This run uses the IHP SG13G2 PDK with a modified .lib file. The gates' delay, capacitance and power values were changed, so the results differ from those of the original IHP SG13G2. The other PDK files (.lef, .gds, wire RC) are unchanged.

## config.mk

```make
export PLATFORM = ihp-sg13g2
export DESIGN_NAME = operand_fetch_stage
export DESIGN_NICKNAME = d
export VERILOG_FILES = /design/src/rtl/rf_pkg.sv /design/src/rtl/operand_scoreboard.sv /design/src/rtl/operand_fetch_stage.sv
export SDC_FILE = /design/constraint.sdc
export NUM_CORES = 1
export LEC_CHECK = 0
export ABC_AREA = 0
export BUFFER_PORTS_ARGS = -buffer_cell sg13g2_buf_2
export CAP_MARGIN = 20
export CORE_MARGIN = 20
export CORE_UTILIZATION = 50
export CTS_CLUSTER_DIAMETER = 80
export CTS_CLUSTER_SIZE = 4
export DETAILED_ROUTE_END_ITERATION = 16
export HOLD_SLACK_MARGIN = 0.06
export LIB_FILES = /design/modified/sg13g2_stdcell_typ_1p20V_25C.lib
export PLACE_DENSITY_LB_ADDON = 0.12
export SYNTH_ARGS = -nofsm -noshare
export SYNTH_HDL_FRONTEND = slang
export SYNTH_SLANG_ARGS = --single-unit
```

## constraint.sdc

```tcl
create_clock -name clk -period 3.2 [get_ports clk]
set_clock_uncertainty 0.05 [all_clocks]
set_input_delay 0.32 -clock clk [delete_from_list [all_inputs] [get_ports clk]]
set_output_delay 0.32 -clock clk [all_outputs]
set_load 0.05 [all_outputs]
```

## src/rtl/rf_pkg.sv

```systemverilog
// rf_pkg: shared widths, register/data types, the issue bundle carried by the
// operand-fetch pipeline register, and the output-register state encoding.
package rf_pkg;
  localparam int DATA_W = 16;
  localparam int ADDR_W = 5;
  localparam int NREGS  = 32;
  localparam int OP_W   = 4;

  typedef logic [ADDR_W-1:0] reg_addr_t;
  typedef logic [DATA_W-1:0] data_t;

  typedef struct packed {
    logic [OP_W-1:0] op;
    reg_addr_t       rd;
    logic            wen;
    data_t           a;
    data_t           b;
  } issue_t;

  typedef enum logic {
    OUT_EMPTY = 1'b0,
    OUT_FULL  = 1'b1
  } out_state_e;
endpackage

```

## src/rtl/operand_scoreboard.sv

```systemverilog
// operand_scoreboard: one busy bit per register, marking a pending write.
//   set_en/rd    : accepted instruction that will write rd (sets busy)
//   wb_valid/addr: writeback releasing a register (clears busy)
//   rs1/rs2/rd/wen: instruction presented for issue
//   hazard       : RAW on either source, or WAW on rd when wen=1
// Build option WB_BYPASS_EN: a register being written back this cycle is
// treated as free for hazard purposes (its value is forwarded by the top).
module operand_scoreboard
  import rf_pkg::*;
(
  input  logic      clk,
  input  logic      rst_n,
  input  reg_addr_t rs1,
  input  reg_addr_t rs2,
  input  reg_addr_t rd,
  input  logic      wen,
  input  logic      set_en,
  input  logic      wb_valid,
  input  reg_addr_t wb_addr,
  output logic      hazard
);
  logic [NREGS-1:0] busy_q, busy_d, busy_eff;

  always_comb begin
    busy_eff = busy_q;
`ifdef WB_BYPASS_EN
    if (wb_valid) busy_eff[wb_addr] = 1'b0;
`endif
    hazard = busy_eff[rs1] | busy_eff[rs2] | (wen & busy_eff[rd]);
  end

  // Clear first, then set: a same-cycle set on the written-back register wins.
  always_comb begin
    busy_d = busy_q;
    if (wb_valid) busy_d[wb_addr] = 1'b0;
    if (set_en)   busy_d[rd]      = 1'b1;
  end

  always_ff @(posedge clk or negedge rst_n) begin
    if (!rst_n) busy_q <= '0;
    else        busy_q <= busy_d;
  end
endmodule

```

## src/rtl/operand_fetch_stage.sv

```systemverilog
// operand_fetch_stage: reads both source operands from the register file,
// holds issue on scoreboard hazards, and latches the instruction plus
// operands into a single-entry pipeline register for the execute stage.
//   in_*    : decoded instruction handshake (valid/ready)
//   rf_*    : register-file read port (combinational data), rf_mode fixed 0
//   wb_*    : writeback stream, releases scoreboard entries
//   out_*   : execute handshake and latched fields
//   stall_count: saturating count of cycles with in_valid & hazard
// Build option WB_BYPASS_EN: forward wb_value to a matching source in the
// writeback cycle so a dependent instruction issues without waiting.
module operand_fetch_stage
  import rf_pkg::*;
(
  input  logic              clk,
  input  logic              rst_n,
  input  logic              in_valid,
  output logic              in_ready,
  input  logic [OP_W-1:0]   in_op,
  input  logic [ADDR_W-1:0] in_rs1,
  input  logic [ADDR_W-1:0] in_rs2,
  input  logic [ADDR_W-1:0] in_rd,
  input  logic              in_wen,
  output logic              rf_mode,
  output logic [ADDR_W-1:0] rf_read_addr1,
  output logic [ADDR_W-1:0] rf_read_addr2,
  input  logic [DATA_W-1:0] rf_read_value1,
  input  logic [DATA_W-1:0] rf_read_value2,
  input  logic              wb_valid,
  input  logic [ADDR_W-1:0] wb_addr,
  input  logic [DATA_W-1:0] wb_value,
  output logic              out_valid,
  input  logic              out_ready,
  output logic [OP_W-1:0]   out_op,
  output logic [DATA_W-1:0] out_a,
  output logic [DATA_W-1:0] out_b,
  output logic [ADDR_W-1:0] out_rd,
  output logic              out_wen,
  output logic [15:0]       stall_count
);
  out_state_e  state_q, state_d;
  issue_t      iss_q, iss_d;
  logic [15:0] stall_count_q, stall_count_d;
  logic        hazard, accept;
  data_t       op_a, op_b;

  assign rf_mode       = 1'b0;
  assign rf_read_addr1 = in_rs1;
  assign rf_read_addr2 = in_rs2;

  operand_scoreboard u_sb (
    .clk      (clk),
    .rst_n    (rst_n),
    .rs1      (in_rs1),
    .rs2      (in_rs2),
    .rd       (in_rd),
    .wen      (in_wen),
    .set_en   (accept & in_wen),
    .wb_valid (wb_valid),
    .wb_addr  (wb_addr),
    .hazard   (hazard)
  );

  assign out_valid = (state_q == OUT_FULL);
  assign in_ready  = !hazard & (!out_valid | out_ready);
  assign accept    = in_valid & in_ready;

  always_comb begin
    op_a = rf_read_value1;
    op_b = rf_read_value2;
`ifdef WB_BYPASS_EN
    if (wb_valid && wb_addr == in_rs1) op_a = wb_value;
    if (wb_valid && wb_addr == in_rs2) op_b = wb_value;
`endif
  end

`ifndef WB_BYPASS_EN
  // Without forwarding the data arrives through the register file instead.
  logic unused_wb_value;
  assign unused_wb_value = ^wb_value;
`endif

  always_comb begin
    state_d = state_q;
    iss_d   = iss_q;
    if (accept) begin
      state_d = OUT_FULL;
      iss_d   = '{op: in_op, rd: in_rd, wen: in_wen, a: op_a, b: op_b};
    end else if (out_ready) begin
      state_d = OUT_EMPTY;  // fields keep their last value
    end
  end

  always_comb begin
    stall_count_d = stall_count_q;
    if (in_valid && hazard && stall_count_q != 16'hFFFF)
      stall_count_d = stall_count_q + 16'd1;
  end

  always_ff @(posedge clk or negedge rst_n) begin
    if (!rst_n) begin
      state_q       <= OUT_EMPTY;
      iss_q         <= '0;
      stall_count_q <= '0;
    end else begin
      state_q       <= state_d;
      iss_q         <= iss_d;
      stall_count_q <= stall_count_d;
    end
  end

  assign out_op      = iss_q.op;
  assign out_a       = iss_q.a;
  assign out_b       = iss_q.b;
  assign out_rd      = iss_q.rd;
  assign out_wen     = iss_q.wen;
  assign stall_count = stall_count_q;
endmodule

```

## ihp-sg13g2_excerpts/config.mk

```make
# From ihp-sg13g2/config.mk (excerpt)
# The design's config.mk overrides what is set with ?=.
export DONT_USE_CELLS += \
sg13g2_lgcp_1 \
sg13g2_sighold \
sg13g2_slgcp_1 \
sg13g2_dfrbp_2
export MIN_ROUTING_LAYER    ?= Metal2
export MAX_ROUTING_LAYER    ?= Metal5
```

## ihp-sg13g2_excerpts/tech.lef

```lef
# From ihp-sg13g2/lef/sg13g2_tech.lef (excerpt)
LAYER Metal2
  TYPE ROUTING ;
  DIRECTION VERTICAL ;
  PITCH 0.48 ;
  WIDTH 0.20 ;
END Metal2
LAYER Metal3
  TYPE ROUTING ;
  DIRECTION HORIZONTAL ;
  PITCH 0.42 ;
  WIDTH 0.20 ;
END Metal3
LAYER Metal4
  TYPE ROUTING ;
  DIRECTION VERTICAL ;
  PITCH 0.48 ;
  WIDTH 0.20 ;
END Metal4
LAYER Metal5
  TYPE ROUTING ;
  DIRECTION HORIZONTAL ;
  PITCH 0.42 ;
  WIDTH 0.20 ;
END Metal5
# From ihp-sg13g2/lef/sg13g2_stdcell.lef (excerpt)
SITE CoreSite
  CLASS CORE ;
  SIZE 0.48 BY 3.78 ;
END CoreSite
```

## ihp-sg13g2_excerpts/setRC.tcl

```tcl
# From ihp-sg13g2/setRC.tcl (excerpt)
# kohm/um and pF/um, for estimates until the routed wires are extracted.
set_layer_rc -layer Metal2 -resistance 2.53519E-03 -capacitance 1.69121E-04
set_layer_rc -layer Metal3 -resistance 1.54329E-03 -capacitance 1.82832E-04
set_layer_rc -layer Metal4 -resistance 6.31424E-04 -capacitance 1.66454E-04
set_layer_rc -layer Metal5 -resistance 6.84051E-04 -capacitance 8.57431E-05
set_wire_rc -signal -resistance 2.07259E-03 -capacitance 1.73072E-04
set_wire_rc -clock -resistance 2.48603E-03 -capacitance 1.44812E-04
```

## ihp-sg13g2_excerpts/modified/cells.lib

```liberty
/* modified .lib (not the original values) */
/* An excerpt, not the whole library; the values are the modified ones that the flow read. It holds,
   for a selection of cell families, the type with the most total area after synthesis (run 1). It
   also covers part of the worst setup path after layout (run 1). Some of that path's arcs have
   their delay table, with only the index points near the path's slews and loads. Where several
   tables fit an arc's edges, the slowest sets its delay; tables that set no delay on this path are
   left out. Further tables are examples, with their first few index points only. Other cells,
   attributes and tables are omitted. */
/* /design/modified/sg13g2_stdcell_typ_1p20V_25C.lib (modified) */
library (sg13g2_stdcell_typ_1p20V_25C) {
  delay_model : table_lookup;
  capacitive_load_unit (1,pf);
  leakage_power_unit : "1pW";
  time_unit : "1ns";
  voltage_unit : "1V";
  nom_voltage : 1.2;
  power_lut_template (POWER_7x7ds1) {
    variable_1 : input_transition_time;
    variable_2 : total_output_net_capacitance;
  }
  lu_table_template (TIMING_DELAY_7x7ds1) {
    variable_1 : input_net_transition;
    variable_2 : total_output_net_capacitance;
  }
  power_lut_template (passive_POWER_7x1ds1) {
    variable_1 : input_transition_time;
  }
  cell (sg13g2_a22oi_1) {
    area : 10.8486;
    cell_leakage_power : 76.3758;
    pin (Y) {
      direction : "output";
      function : "!((A1*A2)+(B1*B2))";
      timing () {
        related_pin : "A2";
        timing_sense : negative_unate;
        timing_type : combinational;
        when : "(A1 * B1)";
        cell_rise (TIMING_DELAY_7x7ds1) {
          index_1 ("0.0966, 0.174, 0.3294");
          index_2 ("0.001, 0.0234, 0.039");
          values ( \
            "0.103324, 0.255325, 0.357053", \
            "0.124578, 0.287368, 0.389851", \
            "0.153191, 0.343892, 0.452522" \
          );
        }
      }
    }
    pin (A1) {
      direction : "input";
      capacitance : 0.00248289;
      rise_capacitance : 0.00246446;
      fall_capacitance : 0.00250132;
    }
    pin (A2) {
      direction : "input";
      capacitance : 0.00247655;
      rise_capacitance : 0.00251765;
      fall_capacitance : 0.00243546;
    }
    pin (B1) {
      direction : "input";
      capacitance : 0.0024303;
      rise_capacitance : 0.00254004;
      fall_capacitance : 0.00232056;
    }
    pin (B2) {
      direction : "input";
      capacitance : 0.00241231;
      rise_capacitance : 0.00246303;
      fall_capacitance : 0.0023616;
    }
  }
  cell (sg13g2_and4_1) {
    area : 14.5152;
    cell_leakage_power : 107.855;
    pin (X) {
      direction : "output";
      function : "(A*B*C*D)";
      timing () {
        related_pin : "A";
        timing_sense : positive_unate;
        timing_type : combinational;
        cell_rise (TIMING_DELAY_7x7ds1) {
          index_1 ("0.0186, 0.0966");
          index_2 ("0.001, 0.0234, 0.039");
          values ( \
            "0.135402, 0.234013, 0.288239", \
            "0.171193, 0.270621, 0.324751" \
          );
        }
      }
    }
    pin (A) {
      direction : "input";
      capacitance : 0.00255935;
      rise_capacitance : 0.00254491;
      fall_capacitance : 0.00257379;
    }
    pin (B) {
      direction : "input";
      capacitance : 0.00269545;
      rise_capacitance : 0.00273268;
      fall_capacitance : 0.00265821;
    }
    pin (C) {
      direction : "input";
      capacitance : 0.00269049;
      rise_capacitance : 0.00273777;
      fall_capacitance : 0.0026432;
    }
    pin (D) {
      direction : "input";
      capacitance : 0.00269908;
      rise_capacitance : 0.00275656;
      fall_capacitance : 0.00264159;
    }
  }
  cell (sg13g2_buf_1) {
    area : 7.2576;
    pin (X) {
      direction : "output";
      function : "A";
      timing () {
        related_pin : "A";
        timing_sense : positive_unate;
        timing_type : combinational;
        cell_fall (TIMING_DELAY_7x7ds1) {
          index_1 ("0.0186, 0.0966, 0.174");
          index_2 ("0.0234, 0.039");
          values ( \
            "0.11868, 0.157051", \
            "0.15635, 0.194794", \
            "0.17981, 0.218374" \
          );
        }
      }
    }
    pin (A) {
      direction : "input";
      capacitance : 0.00235393;
      rise_capacitance : 0.00238444;
      fall_capacitance : 0.00232341;
    }
  }
  cell (sg13g2_buf_4) {
    area : 14.5152;
    cell_leakage_power : 310.366;
    pin (X) {
      direction : "output";
      function : "A";
    }
    pin (A) {
      direction : "input";
      capacitance : 0.00385024;
      rise_capacitance : 0.00401357;
      fall_capacitance : 0.00368691;
    }
  }
  cell (sg13g2_dfrbpq_1) {
    area : 48.9888;
    cell_leakage_power : 423.728;
    pin (Q) {
      direction : "output";
      function : "IQ";
      timing () {
        related_pin : "CLK";
        timing_sense : non_unate;
        timing_type : rising_edge;
        cell_rise (TIMING_DELAY_7x7ds1) {
          index_1 ("0.0186, 0.0966, 0.174");
          index_2 ("0.001, 0.0234");
          values ( \
            "0.198516, 0.281376", \
            "0.246231, 0.329822", \
            "0.278831, 0.362268" \
          );
        }
      }
    }
    pin (CLK) {
      direction : "input";
      capacitance : 0.00285277;
      rise_capacitance : 0.00305843;
      fall_capacitance : 0.00261283;
      internal_power () {
        rise_power (passive_POWER_7x1ds1) {
          index_1 ("0.0186, 0.0966");
          values ( \
            "0.0138085, 0.0133256" \
          );
        }
      }
    }
    pin (D) {
      direction : "input";
      capacitance : 0.00146221;
      rise_capacitance : 0.00145182;
      fall_capacitance : 0.00147261;
    }
    pin (RESET_B) {
      direction : "input";
      capacitance : 0.00523926;
      rise_capacitance : 0.00524949;
      fall_capacitance : 0.00523073;
    }
    ff (IQ,IQN) {
      clear : "RESET_B'";
      clocked_on : "CLK";
      next_state : "D";
    }
  }
  cell (sg13g2_inv_1) {
    area : 5.4432;
    cell_leakage_power : 42.2121;
    pin (Y) {
      direction : "output";
      function : "!(A)";
      timing () {
        related_pin : "A";
        timing_sense : negative_unate;
        timing_type : combinational;
        cell_rise (TIMING_DELAY_7x7ds1) {
          index_1 ("0.0186, 0.0966, 0.174");
          index_2 ("0.001, 0.0234");
          values ( \
            "0.0191252, 0.0789541", \
            "0.0370451, 0.118462", \
            "0.0459971, 0.149758" \
          );
        }
      }
    }
    pin (A) {
      direction : "input";
      capacitance : 0.00223661;
      rise_capacitance : 0.00227698;
      fall_capacitance : 0.00219625;
    }
  }
  cell (sg13g2_mux2_1) {
    area : 18.144;
    cell_leakage_power : 160.12;
    pin (X) {
      direction : "output";
      function : "(!S*A0)+(S*A1)";
      timing () {
        related_pin : "S";
        timing_sense : negative_unate;
        timing_type : combinational;
        when : "(A0 * !A1)";
        cell_fall (TIMING_DELAY_7x7ds1) {
          index_1 ("0.0186, 0.0966, 0.174");
          index_2 ("0.001, 0.0234, 0.039");
          values ( \
            "0.212069, 0.313167, 0.368441", \
            "0.263148, 0.364135, 0.419596", \
            "0.295697, 0.396504, 0.452193" \
          );
        }
      }
      internal_power () {
        related_pin : "S";
        rise_power (POWER_7x7ds1) {
          index_1 ("0.0186, 0.0966, 0.174");
          index_2 ("0.001, 0.0234, 0.039");
          values ( \
            "0.0142505, 0.0148481, 0.0148912", \
            "0.0141071, 0.0146744, 0.0147661", \
            "0.0140581, 0.0145142, 0.0146109" \
          );
        }
      }
    }
    pin (A0) {
      direction : "input";
      capacitance : 0.00264152;
      rise_capacitance : 0.00268186;
      fall_capacitance : 0.00260118;
    }
    pin (A1) {
      direction : "input";
      capacitance : 0.00274038;
      rise_capacitance : 0.00278056;
      fall_capacitance : 0.0027002;
    }
    pin (S) {
      direction : "input";
      capacitance : 0.00479779;
      rise_capacitance : 0.00484176;
      fall_capacitance : 0.00475383;
    }
  }
  cell (sg13g2_nand2_1) {
    area : 7.2576;
    cell_leakage_power : 37.373;
    pin (Y) {
      direction : "output";
      function : "!(A*B)";
    }
    pin (A) {
      direction : "input";
      capacitance : 0.0026262;
      rise_capacitance : 0.00266415;
      fall_capacitance : 0.00258824;
    }
    pin (B) {
      direction : "input";
      capacitance : 0.00271009;
      rise_capacitance : 0.00281739;
      fall_capacitance : 0.00260278;
    }
  }
  cell (sg13g2_nand3_1) {
    area : 9.072;
    pin (Y) {
      direction : "output";
      function : "!(A*B*C)";
      timing () {
        related_pin : "C";
        timing_sense : negative_unate;
        timing_type : combinational;
        cell_rise (TIMING_DELAY_7x7ds1) {
          index_1 ("0.0186, 0.0966");
          index_2 ("0.001, 0.0234");
          values ( \
            "0.0499047, 0.152472", \
            "0.0981882, 0.221951" \
          );
        }
      }
    }
    pin (A) {
      direction : "input";
      capacitance : 0.00262059;
      rise_capacitance : 0.00265332;
      fall_capacitance : 0.00258786;
    }
    pin (B) {
      direction : "input";
      capacitance : 0.00273864;
      rise_capacitance : 0.00283457;
      fall_capacitance : 0.0026427;
    }
    pin (C) {
      direction : "input";
      capacitance : 0.00271104;
      rise_capacitance : 0.00282123;
      fall_capacitance : 0.00260086;
    }
  }
  cell (sg13g2_nor2b_1) {
    area : 9.072;
    cell_leakage_power : 113.324;
    pin (Y) {
      direction : "output";
      function : "!(A+!B_N)";
      timing () {
        related_pin : "A";
        timing_sense : negative_unate;
        timing_type : combinational;
        cell_rise (TIMING_DELAY_7x7ds1) {
          index_1 ("0.0186, 0.0966, 0.174");
          index_2 ("0.001, 0.0234, 0.039");
          values ( \
            "0.0314366, 0.149598, 0.229848", \
            "0.0518461, 0.18099, 0.261342", \
            "0.0628485, 0.210754, 0.292373" \
          );
        }
      }
    }
    pin (A) {
      direction : "input";
      capacitance : 0.00251419;
      rise_capacitance : 0.00257775;
      fall_capacitance : 0.00245064;
    }
    pin (B_N) {
      direction : "input";
      capacitance : 0.0019487;
      rise_capacitance : 0.00197467;
      fall_capacitance : 0.00192274;
    }
  }
  cell (sg13g2_o21ai_1) {
    area : 9.072;
    cell_leakage_power : 60.7872;
    pin (Y) {
      direction : "output";
      function : "!((A1+A2)*B1)";
      timing () {
        related_pin : "A1";
        timing_sense : negative_unate;
        timing_type : combinational;
        cell_rise (TIMING_DELAY_7x7ds1) {
          index_1 ("0.0186, 0.0966, 0.174");
          index_2 ("0.001, 0.0234, 0.039");
          values ( \
            "0.0588205, 0.196792, 0.291266", \
            "0.0839065, 0.225308, 0.320031", \
            "0.100218, 0.249713, 0.344783" \
          );
        }
      }
      internal_power () {
        related_pin : "B1";
        rise_power (POWER_7x7ds1) {
          index_1 ("0.0186, 0.0966");
          index_2 ("0.001, 0.0234");
          values ( \
            "0.00334871, 0.0043642", \
            "0.00304545, 0.0038975" \
          );
        }
      }
    }
    pin (A1) {
      direction : "input";
      capacitance : 0.00323669;
      rise_capacitance : 0.00332561;
      fall_capacitance : 0.00314776;
    }
    pin (A2) {
      direction : "input";
      capacitance : 0.00320698;
      rise_capacitance : 0.00338644;
      fall_capacitance : 0.00302751;
    }
    pin (B1) {
      direction : "input";
      capacitance : 0.00308124;
      rise_capacitance : 0.00316764;
      fall_capacitance : 0.00299485;
    }
  }
  cell (sg13g2_or4_1) {
    area : 14.5152;
    cell_leakage_power : 90.5996;
    pin (X) {
      direction : "output";
      function : "(A+B+C+D)";
      timing () {
        related_pin : "A";
        timing_sense : positive_unate;
        timing_type : combinational;
        cell_fall (TIMING_DELAY_7x7ds1) {
          index_1 ("0.0186, 0.0966, 0.174");
          index_2 ("0.001, 0.0234");
          values ( \
            "0.173282, 0.254162", \
            "0.197634, 0.278494", \
            "0.215201, 0.296643" \
          );
        }
      }
    }
    pin (A) {
      direction : "input";
      capacitance : 0.0020444;
      rise_capacitance : 0.00205481;
      fall_capacitance : 0.002034;
    }
    pin (B) {
      direction : "input";
      capacitance : 0.00197275;
      rise_capacitance : 0.00200048;
      fall_capacitance : 0.00194503;
    }
    pin (C) {
      direction : "input";
      capacitance : 0.00194687;
      rise_capacitance : 0.00198714;
      fall_capacitance : 0.0019066;
    }
    pin (D) {
      direction : "input";
      capacitance : 0.00188201;
      rise_capacitance : 0.00196439;
      fall_capacitance : 0.00179963;
    }
  }
  cell (sg13g2_tielo) {
    area : 7.2576;
    cell_leakage_power : 37.0227;
    pin (L_LO) {
      direction : "output";
      function : "0";
    }
  }
  cell (sg13g2_xnor2_1) {
    area : 14.5152;
    cell_leakage_power : 85.6975;
    pin (Y) {
      direction : "output";
      function : "!(A^B)";
      timing () {
        related_pin : "A";
        timing_sense : non_unate;
        timing_type : combinational;
        cell_rise (TIMING_DELAY_7x7ds1) {
          index_1 ("0.0186, 0.0966, 0.174");
          index_2 ("0.001, 0.0234, 0.039");
          values ( \
            "0.0908415, 0.311313, 0.461499", \
            "0.136836, 0.365034, 0.515828", \
            "0.165409, 0.411433, 0.56353" \
          );
        }
      }
    }
    pin (A) {
      direction : "input";
      capacitance : 0.00618397;
      rise_capacitance : 0.00622048;
      fall_capacitance : 0.00614746;
    }
    pin (B) {
      direction : "input";
      capacitance : 0.00559714;
      rise_capacitance : 0.00562057;
      fall_capacitance : 0.00557371;
    }
  }
}
```

# results with the modified .lib
* Yosys cells after proc, flatten, opt, wreduce, memory -nomap -nowiden
Index checks and enable logic that the tools add are counted.
** Cells by class
- Equality and inequality tests :: 1
- Add/subtract/negate cells :: 1
- Bitwise operators :: 10
- Multiply operators :: 0
- Divide/modulo/power cells :: 0
- Mux-type cells :: 14
- Shift operators :: 0
- Reduce and logical (&&, ||, !) cells :: 7
- Magnitude comparators :: 6
** Operators with widths (number)
- two-way mux 32 bit :: 2
- bitwise AND 32 bit :: 1
- inverter 32 bit :: 1
- bitwise OR 32 bit :: 1
- less-than comparator 5 x 6 -> 1 bit, second input constant :: 4
- adder 16 x 1 -> 16 bit, second input constant :: 1
- != test 16 bit, second input constant :: 1
- binary-select mux 1 bit (select 5 bit) :: 3
- demux 1 bit (select 5 bit) :: 2
- greater-or-equal comparator 5 x 1 -> 1 bit, second input constant :: 2
- two-way mux 1 bit :: 7
- bitwise AND 1 bit :: 4
- logical AND 1 bit :: 4
- bitwise OR 1 bit :: 3
- zero test 1 bit :: 2
- nonzero test 2 bit :: 1
** Word-level totals
- Memory bits (read-only) :: 0
- Bits in latches :: 0
- Memories :: 0
- Bits of input ports :: 78
- Register bits after elaboration :: 91
- Memory bits (writable) :: 0

* Depth between registers and ports, before layout
Gate-level depths: netlist (run 1).
- Word-level depth :: 9
- Gate-level depth with buffers :: 14

* Modules after synthesis
A second synthesis (run 1) with hierarchy kept.
** Unflattened totals
- Cell total of the unflattened synthesis :: 399
- Area total of the unflattened synthesis :: 8364.3 µm²
** Modules (own cells, without submodules)
- operand_fetch_stage :: times used 1, cells an instance 180, area each 4396.3 µm²
- operand_scoreboard :: times used 1, cells an instance 219, area each 3968.1 µm²

* Worst setup path after synthesis (run 1)
Ideal clock, no wire load.
- Path type :: register to register
- From :: register stall_count_q[2], in the netlist stall_count[2]
- To :: register stall_count_q[9], in the netlist stall_count[9]
- Required time :: 2957 ps
- Cell stages (with the launch flop) :: 11
- Period minus slack after synthesis :: 2402 ps
- Path slack :: 798 ps
- Arrival time :: 2160 ps
- Path through :: dfrbpq_1 and4_1 and2_2 and4_1 buf_8 and4_2 nand4_1 buf_4 nand4_1 nand2b_1 xnor2_1
** On the way
- Word-level cells in the longest chain between the ends :: 2
- Elaborated cells on any way between the ends :: 3
- Classes of those cells :: add/sub (1); eq/ne (1); reduce/logical (1)
** Ends and longest elaborated chain
- start, declared :: RTL line operand_fetch_stage.sv:42 : logic [15:0] stall_count_q, stall_count_d;
- start signal, assigned :: RTL line operand_fetch_stage.sv:107 : stall_count_q <= stall_count_d;
- parallel branches: the longest is 2 deep, another holds adder 16 x 1 -> 16 bit
Several ways; the timed one is not identified.
A chain may end at the register's enable or synchronous reset.

* Worst setup path in the final report (run 1)
- From :: input in_rd[0]
- To :: output in_ready
** On the way
- Word-level cells in the longest chain between the ends :: 6
** Ends and longest elaborated chain
- start, declared :: RTL line operand_fetch_stage.sv:21 : input logic [ADDR_W-1:0] in_rd,
- binary-select mux 1 bit (select 5 bit) :: RTL line operand_scoreboard.sv:29 : hazard = busy_eff[rs1] | busy_eff[rs2] | (wen & busy_eff[rd]);
- two-way mux 1 bit (not written as such) :: RTL line operand_scoreboard.sv:29
- bitwise AND 1 bit :: RTL line operand_scoreboard.sv:29
- bitwise OR 1 bit :: RTL line operand_scoreboard.sv:29
- zero test 1 bit :: RTL line operand_fetch_stage.sv:64 : assign in_ready = !hazard & (!out_valid | out_ready);
- bitwise AND 1 bit :: RTL line operand_fetch_stage.sv:64
- end, declared :: RTL line operand_fetch_stage.sv:17 : output logic in_ready,
No other way between the ends. The select of a mux whose other input is x is not followed.

* Cells and area after synthesis (run 1), for the excerpt's cell types
** Cells by type
- dfrbpq_1 :: number 91, total area 4458.0 µm²
- mux2_1 :: number 58, total area 1052.4 µm²
- o21ai_1 :: number 77, total area 698.5 µm²
- nand2_1 :: number 42, total area 304.8 µm²
- xnor2_1 :: number 12, total area 174.2 µm²
- buf_4 :: number 11, total area 159.7 µm²
- nand3_1 :: number 17, total area 154.2 µm²
- buf_1 :: number 21, total area 152.4 µm²
- nor2b_1 :: number 9, total area 81.6 µm²
- a22oi_1 :: number 6, total area 65.1 µm²
- and4_1 :: number 4, total area 58.1 µm²
- inv_1 :: number 8, total area 43.5 µm²
- or4_1 :: number 1, total area 14.5 µm²
- tielo :: number 1, total area 7.3 µm²
- types not in the excerpt (17) :: number 108, total area 1525.9 µm²
- all cells :: number 466, total area 8950.2 µm²

* Worst setup path after layout (run 1), arc by arc
Extracted parasitics: loads include the wires, and delays are computed at the effective capacitance, not at the whole load.
** Start of the path
- Path type :: input to output
- Input arrival :: 0.3200 ns
** Arc by arc
- buf_2 :: timing arc A -> X, transitions rise -> rise, wire delay to the input 0.0002 ns, slew at the input 0.0004 ns, fanout 8, output load 0.0550 pF, cell delay 0.1412 ns
- buf_2 :: timing arc A -> X, transitions rise -> rise, wire delay to the input 0.0005 ns, slew at the input 0.1303 ns, fanout 8, output load 0.0512 pF, cell delay 0.1998 ns
- mux2_1 :: timing arc S -> X, transitions rise -> fall, wire delay to the input 0.0008 ns, slew at the input 0.1226 ns, fanout 1, output load 0.0046 pF, cell delay 0.2903 ns
- nand3_1 :: timing arc C -> Y, transitions fall -> rise, wire delay to the input 0.0000 ns, slew at the input 0.0625 ns, fanout 1, output load 0.0067 pF, cell delay 0.1062 ns
- nand4_1 :: timing arc B -> Y, transitions rise -> fall, wire delay to the input 0.0001 ns, slew at the input 0.0848 ns, fanout 1, output load 0.0042 pF, cell delay 0.1891 ns
- a22oi_1 :: timing arc A2 -> Y, transitions fall -> rise, wire delay to the input 0.0000 ns, slew at the input 0.1414 ns, fanout 1, output load 0.0040 pF, cell delay 0.1369 ns
- a21oi_1 :: timing arc A2 -> Y, transitions rise -> fall, wire delay to the input 0.0000 ns, slew at the input 0.0939 ns, fanout 1, output load 0.0112 pF, cell delay 0.1334 ns
- or4_1 :: timing arc A -> X, transitions fall -> fall, wire delay to the input 0.0002 ns, slew at the input 0.1166 ns, fanout 3, output load 0.0233 pF, cell delay 0.2823 ns
- buf_1 :: timing arc A -> X, transitions fall -> fall, wire delay to the input 0.0007 ns, slew at the input 0.0969 ns, fanout 8, output load 0.0326 pF, cell delay 0.1788 ns
- buf_1 :: timing arc A -> X, transitions fall -> fall, wire delay to the input 0.0004 ns, slew at the input 0.1174 ns, fanout 6, output load 0.0259 pF, cell delay 0.1686 ns
- nor2b_1 :: timing arc A -> Y, transitions fall -> rise, wire delay to the input 0.0003 ns, slew at the input 0.0955 ns, fanout 1, output load 0.0048 pF, cell delay 0.0734 ns
- buf_2 :: timing arc A -> X, transitions rise -> rise, wire delay to the input 0.0001 ns, slew at the input 0.0622 ns, fanout 1, output load 0.0538 pF, cell delay 0.1728 ns
** At the end point
- Arrival time :: 2.3968 ns
- Required time :: 2.8300 ns
- Path slack :: 0.4332 ns

# results with the modified .lib
==> impl_metrics.toml, run 1 <==
[global_route]
grt_pass1_vias = 4272
antenna_found_initial = 0
grt_overflow_total = 0
grt_max_degree = 17
grt.total_usage = 0.0852
grt_pass1_wl_um = 29200

[clock_tree]
cts_setup_buffers = 0
hold_buffers = 0
ctsResizeCount = 0
cts_tree = "built"
path_clk_slew_ns = 0.04
ctsRootBufferMaster = "buf_4"
cts.sinks = 91
cts_buffers = 17
clk_latency_ns = 0.37
h-tree-depth = 4
clock_path_buffers = 2

[synth]
synth_top_area_cell = "dfrbpq_1"
synth.avg_cell_area_um2 = 19.2
synth_area_leaders = "dfrbpq_1, mux2_1, o21ai_1"
synth_area_um2 = 8950
ys_warn_count = 1
yosysUniqueCellTypes = 31
syn-instance-count = 466
synth_top_area_frac = 0.498
synth_fp_nets = 544
ys_seq_elements = 91
ys_seq_area_frac = 0.498

[route]
vias = 4001
drc = 0
antenna_left = 0
vias_per_cell = 6.44
drtIter0Drc = 155
drt-total-wl_um = 19300
drt-wirelength-per-cell_um = 31.1
drt_first_pass_iters = 4

[floorplanning]
tap_cells = 0
core-area_um2 = 17100
die-area_um2 = 30200
die-width_um = 174
initial_core_util = 0.522
row_count = 34
die_h_um = 174
io_pins = 149

[setup_path]
reg2reg_slack_ns = 0.73
cp-end-kind = "output port"
worst_path_largest_cell_delay_ns = 0.29
cp_num_buf_inv = 5
path_class = "primary input to output port"
cp_common_cell = "buf_2"
slowest_stage = "mux2_1"
worstPathMaxFanout = 8
r2r_start = "stall_count[0]$_DFFE_PN0P_"
critPathArrivalTime_ns = 2.40
reg2reg_depth = 9
cp_top_family = "buffers and inverters"
worstPathRequired_ns = 2.83
start_kind = "primary input"
path_cells = "buf_2 -> buf_2 -> mux2_1 -> nand3_1 -> nand4_1 -> a22oi_1 -> a21oi_1 -> or4_1 -> buf_1 -> buf_1 -> nor2b_1 -> buf_2"
timing.rr.end = "stall_count[6]$_DFFE_PN0P_"

[timing]
relSlewSlack = 0.695
final.period_utilization = 0.865
finalHoldViolations = 0
period_needed_ns = 2.77
setup-violations-final = 0
rsz0062_at_grt = "no"
drv_fanout = 1
setup_tns_ns = 0
worst_pin_slew_ns = 0.765
max_freq_ghz = 0.361
slew_viol_final = 0

[layout]
finalNetCount = 696
diodes = 0
drive_above_1_share = 0.266
finalNonFillerCells = 621
area.growth.synth_to_final_pct = 16.6

[status]
status = "finished with violations"
violations = "max-fanout violations"

[place]
dp.cells = 599
gp_congestion = 0.592
io_buffer_count = 131
hpwl_um = 15300

[power]
p_leak_nw = 328
powerDensity_nw_per_um2 = 417
ir_drop_mv = 7.07
report.power.total_mw = 4.36

[min_path]
hold_path.startpoint = "rf_read_value2[1]"
hold_path.class = "primary input to flip-flop"
hold-path-cell-count = 2
holdPathEnd = "out_b[1]$_DFFE_PN0P_"

[run]
drv_cap = 0
## worst register-to-register path, stage by stage, from the launching register on
cell	delay [ns]
dfrbpq_1	0.31
and4_1	0.22
and2_2	0.16
and4_1	0.26
and4_2	0.25
nand4_1	0.34
buf_1	0.23
nand4_1	0.13
nand2b_1	0.16
xnor2_1	0.17
## synth_stat cells
cell type  number
nand2_1        42
dfrbpq_1       91
mux2_1         58
a21o_1          1
inv_1           8
nand4_1        17
buf_1          21
and3_1          4
a221oi_1        1
nor2b_1         9
nor3_1          3
and4_2          2
and4_1          4
nand2b_1       27
a22oi_1         6
or2_1           1
o21ai_1        77
buf_4          11
or4_1           1
or3_1           1
and2_2          1
nand3_1        17
buf_8           6
tielo           1
nand3b_1        6
buf_2           6
a21oi_1         5
and2_1          6
mux4_1         13
xnor2_1        12
nor2_1          8
## report_power, final
group          internal (mW)  switching, mW  total (mW)
sequential              2.33          0.125        2.46
combinational          0.511          0.552        1.06
clock                  0.551          0.289       0.840
## routing by layer
layer / GRT usage / routed length (um)
Metal2: 0.195 / 9420
Metal3: 0.148 / 9480
Metal4: 0.00313 / 420
Metal5: 0 / 0
## metrics by stage
step           instance area (um2)  utilization  worst slack [ns]  hold slack (ns)
6_report                     10400        0.609             0.433            0.149
3_3_place_gp                 10000        0.583             0.441            0.316
4_1_cts                      10400        0.609             0.469            0.131
3_5_place_dp                 10000        0.583             0.373            0.324
5_1_grt                      10400        0.609             0.307            0.109
2_1_floorplan                 8950            -             0.798            0.283
## cell usage in the layout, fill, tap and decap left out, types with 9 or more instances in the layout
master / count
buf_2: 143
dfrbpq_1: 91
o21ai_1: 77
mux2_1: 58
nand2_1: 42
buf_1: 37
nand2b_1: 27
nand3_1: 17
nand4_1: 17
buf_8: 17
mux4_1: 13
xnor2_1: 12
nor2b_1: 9
## worst max-delay path by stage
stage / startpoint / endpoint / cells past startpoint
floorplan: stall_count[2]$_DFFE_PN0P_ / stall_count[9]$_DFFE_PN0P_ / 10
global placement: in_rd[0] / out_b[14]$_DFFE_PN0P_ / 13
CTS: u_sb.busy_eff[30]$_DFF_PN0_ / in_ready / 10
detailed placement: in_rd[0] / out_a[4]$_DFFE_PN0P_ / 13
global route: u_sb.busy_eff[31]$_DFF_PN0_ / in_ready / 10
finish: in_rd[0] / in_ready / 12
## cells by family (layout without fill, tap and decap cells)
kind of cell	Yosys count	after routing	synth area share
muxes	71	71	0.173
DFF	91	91	0.498
and+or+nand+nor	149	149	0.154
xor gates and xnor gates	12	12	0.0195
other	1	1	0.000811
buffers and inverters	52	207	0.0616
AOI/OAI and AO/OA	90	90	0.0934
## flip-flops by register name (all words and copies together), names as in the netlist
signal	flops
stall_count	16
out_valid	1
out_rd	5
u_sb.busy_eff	32
out_wen	1
out_op	4
out_a	16
out_b	16
## layout make-up
| type | instances | area, um2 |
|---|---|---|
| Clock buffer | 22 | 437 |
| Fill cell | 884 | 6710 |
| Inverter | 8 | 43.5 |
| Multi-Input combinational cell | 322 | 3930 |
| Sequential cell | 91 | 4460 |
| Tie cell | 1 | 7.26 |
| Timing Repair Buffer | 177 | 1560 |
(Power assumes the default switching activity.)
==> run 2: changes to the inputs <==
--- a/config.mk
+++ b/config.mk
@@ -9,7 +9,7 @@
 export BUFFER_PORTS_ARGS = -buffer_cell sg13g2_buf_2
 export CAP_MARGIN = 20
 export CORE_MARGIN = 20
-export CORE_UTILIZATION = 50
+export CORE_UTILIZATION = 48
 export CTS_CLUSTER_DIAMETER = 80
 export CTS_CLUSTER_SIZE = 4
 export DETAILED_ROUTE_END_ITERATION = 16
==> constraint.sdc (replaced) <==
create_clock -name clk -period 2.47 [get_ports clk]
set_clock_uncertainty 0.05 [all_clocks]
set_input_delay 0.247 -clock clk [delete_from_list [all_inputs] [get_ports clk]]
set_output_delay 0.247 -clock clk [all_outputs]
set_load 0.05 [all_outputs]
# results with the modified .lib
==> run 2 against run 1 <==
  * The run still ends with max-fanout violations unresolved
  * Clock power rose by 30%
  * Setup slack got worse by 0.39 ns
  * Combinational power rose by 37%
  * Power is 31% higher
  * Cell count increased by 3.9%
  * Die area increased by 3.2%
  * Largest cell class unchanged
==> impl_metrics.toml, run 2 (synthesis results as in run 1) <==
[status]
status = "finished with violations"
violations = "max-fanout violations"

[timing]
slew_viol_final = 0
setup-violations-final = 0
whs_ns = 0.0766
period_needed_ns = 2.43
finalHoldViolations = 0
final.period_utilization = 0.982
relSlewSlack = 0.698
worst_pin_slew_ns = 0.757
max_freq_ghz = 0.412
setup_tns_ns = 0
drv_fanout = 1
rsz0062_at_grt = "yes"

[setup_path]
worstPathMaxFanout = 8
worstPathRequired_ns = 2.17
start_kind = "flip-flop"
path_class = "flip-flop to output port"
cp-end-kind = "output port"
critPathArrivalTime_ns = 2.13

[global_route]
grt_overflow_total = 0
antenna_found_initial = 0
grt_pass1_vias = 4252
grt_pass1_wl_um = 29500
grt_max_degree = 17
grt.total_usage = 0.0843

[floorplanning]
die-area_um2 = 31200
initial_core_util = 0.496
die-width_um = 177
row_count = 35
io_pins = 149
core-area_um2 = 18000
die_h_um = 177
tap_cells = 0

[layout]
drive_above_1_share = 0.296
finalNetCount = 720
final_common_cell = "buf_2"
area.growth.synth_to_final_pct = 22.1
utilization = 0.606
diodes = 0
layout_common_cells = "buf_2, o21ai_1, dfrbpq_1"
largest_reg_flops = 32

[route]
drt_first_pass_iters = 4
metal2_length_um = 9760
drtIter0Drc = 198
drc = 0
drt-total-wl_um = 20000
vias = 4077
drt-wirelength-per-cell_um = 30.9
wl_metal4_um = 638
antenna_left = 0
vias_per_cell = 6.32
route.metal3.wl_um = 9560

[clock_tree]
clock_path_buffers = 2
ctsRootBufferMaster = "buf_4"
h-tree-depth = 4
path_clk_slew_ns = 0.04
cts_buffers = 17
cts.sinks = 91
cts_tree = "built"
clk_latency_ns = 0.38

[place]
gp_congestion = 0.573
io_buffer_count = 131
hpwl_um = 15500

[run]
drv_cap = 0

[power]
ir_drop_mv = 6.35
p_leak_nw = 358
powerDensity_nw_per_um2 = 524

[min_path]
hold_path.class = "primary input to flip-flop"
## run 2: changes by cell type in the layout (fill, tap and decap cells not counted)
cell           change
dlygate4sd3_1     +17
dfrbpq_1          -14
dfrbpq_2          +14
buf_8              +6
buf_1              -4
buf_4              +4
a21oi_1            -1
a21oi_2            +1
buf_2              +1
## run 2: metal layers
layer | track usage | share of wire
Metal4 | 0.000586 | 0.032
Metal2 | 0.200 | 0.49
Metal5 | 0 | 0
Metal3 | 0.143 | 0.48
## run 2: worst paths after layout
kind	startpoint	to	slack (ns)	cells past startpoint
max in group asynchronous	rst_n	u_sb.busy_eff[2]$_DFF_PN0_	1.47	4
worst max register to register	u_sb.busy_eff[31]$_DFF_PN0_	out_a[15]$_DFFE_PN0P_	0.17	12
min in group asynchronous	rst_n	out_a[4]$_DFFE_PN0P_	0.12	1
worst max-delay path	u_sb.busy_eff[31]$_DFF_PN0_	in_ready	0.04	10
worst min-delay path	rf_read_value1[5]	out_a[5]$_DFFE_PN0P_	0.08	2
worst min register to register	u_sb.busy_eff[4]$_DFF_PN0_	u_sb.busy_eff[4]$_DFF_PN0_	0.33	2
## run 2: critical path, cell delays in order, from the launching register on
cell	delay [ns]
dfrbpq_1	0.28
mux4_1	0.35
nand3_1	0.10
o21ai_1	0.06
a221oi_1	0.17
a21oi_2	0.12
or4_1	0.23
buf_4	0.12
buf_4	0.11
nor2b_1	0.06
buf_4	0.15
## run 2: area by class of cell
| type | count | area, um2 |
|---|---|---|
| sequential | 91 | 4480 |
| clock buffer | 22 | 437 |
| tie | 1 | 7.26 |
| timing repair buffer | 201 | 2020 |
| inverter | 8 | 43.5 |
| fill | 894 | 7110 |
| multi-input combinational | 322 | 3940 |
## run 2: report_power, final
group | internal, mW | switching (mW)
sequential | 3.03 | 0.158
combinational | 0.719 | 0.731
clock | 0.714 | 0.379
total | 4.46 | 1.27
## run 2: metrics by stage
step                      cell area, um2  std cells  power (mW)  setup WS [ns]
after global routing               10900        645        5.89        -0.0653
after global placement             10100        604        4.62         0.0166
final                              10900        645        5.73         0.0433
after CTS                          10600        628        5.72         0.0113
after detailed placement           10100        604        4.63        -0.0418
after floorplan                     8950        466        4.17         0.0677
## run 2: what timing repair did
action | CTS | global route
pin swaps | 1 | 5
setup buffers | 0 | 2
resized for setup | 4 | 15
setup endpoints to repair | 1 | 4
endpoints found under the hold margin | 2 | 15
hold buffers | 2 | 15
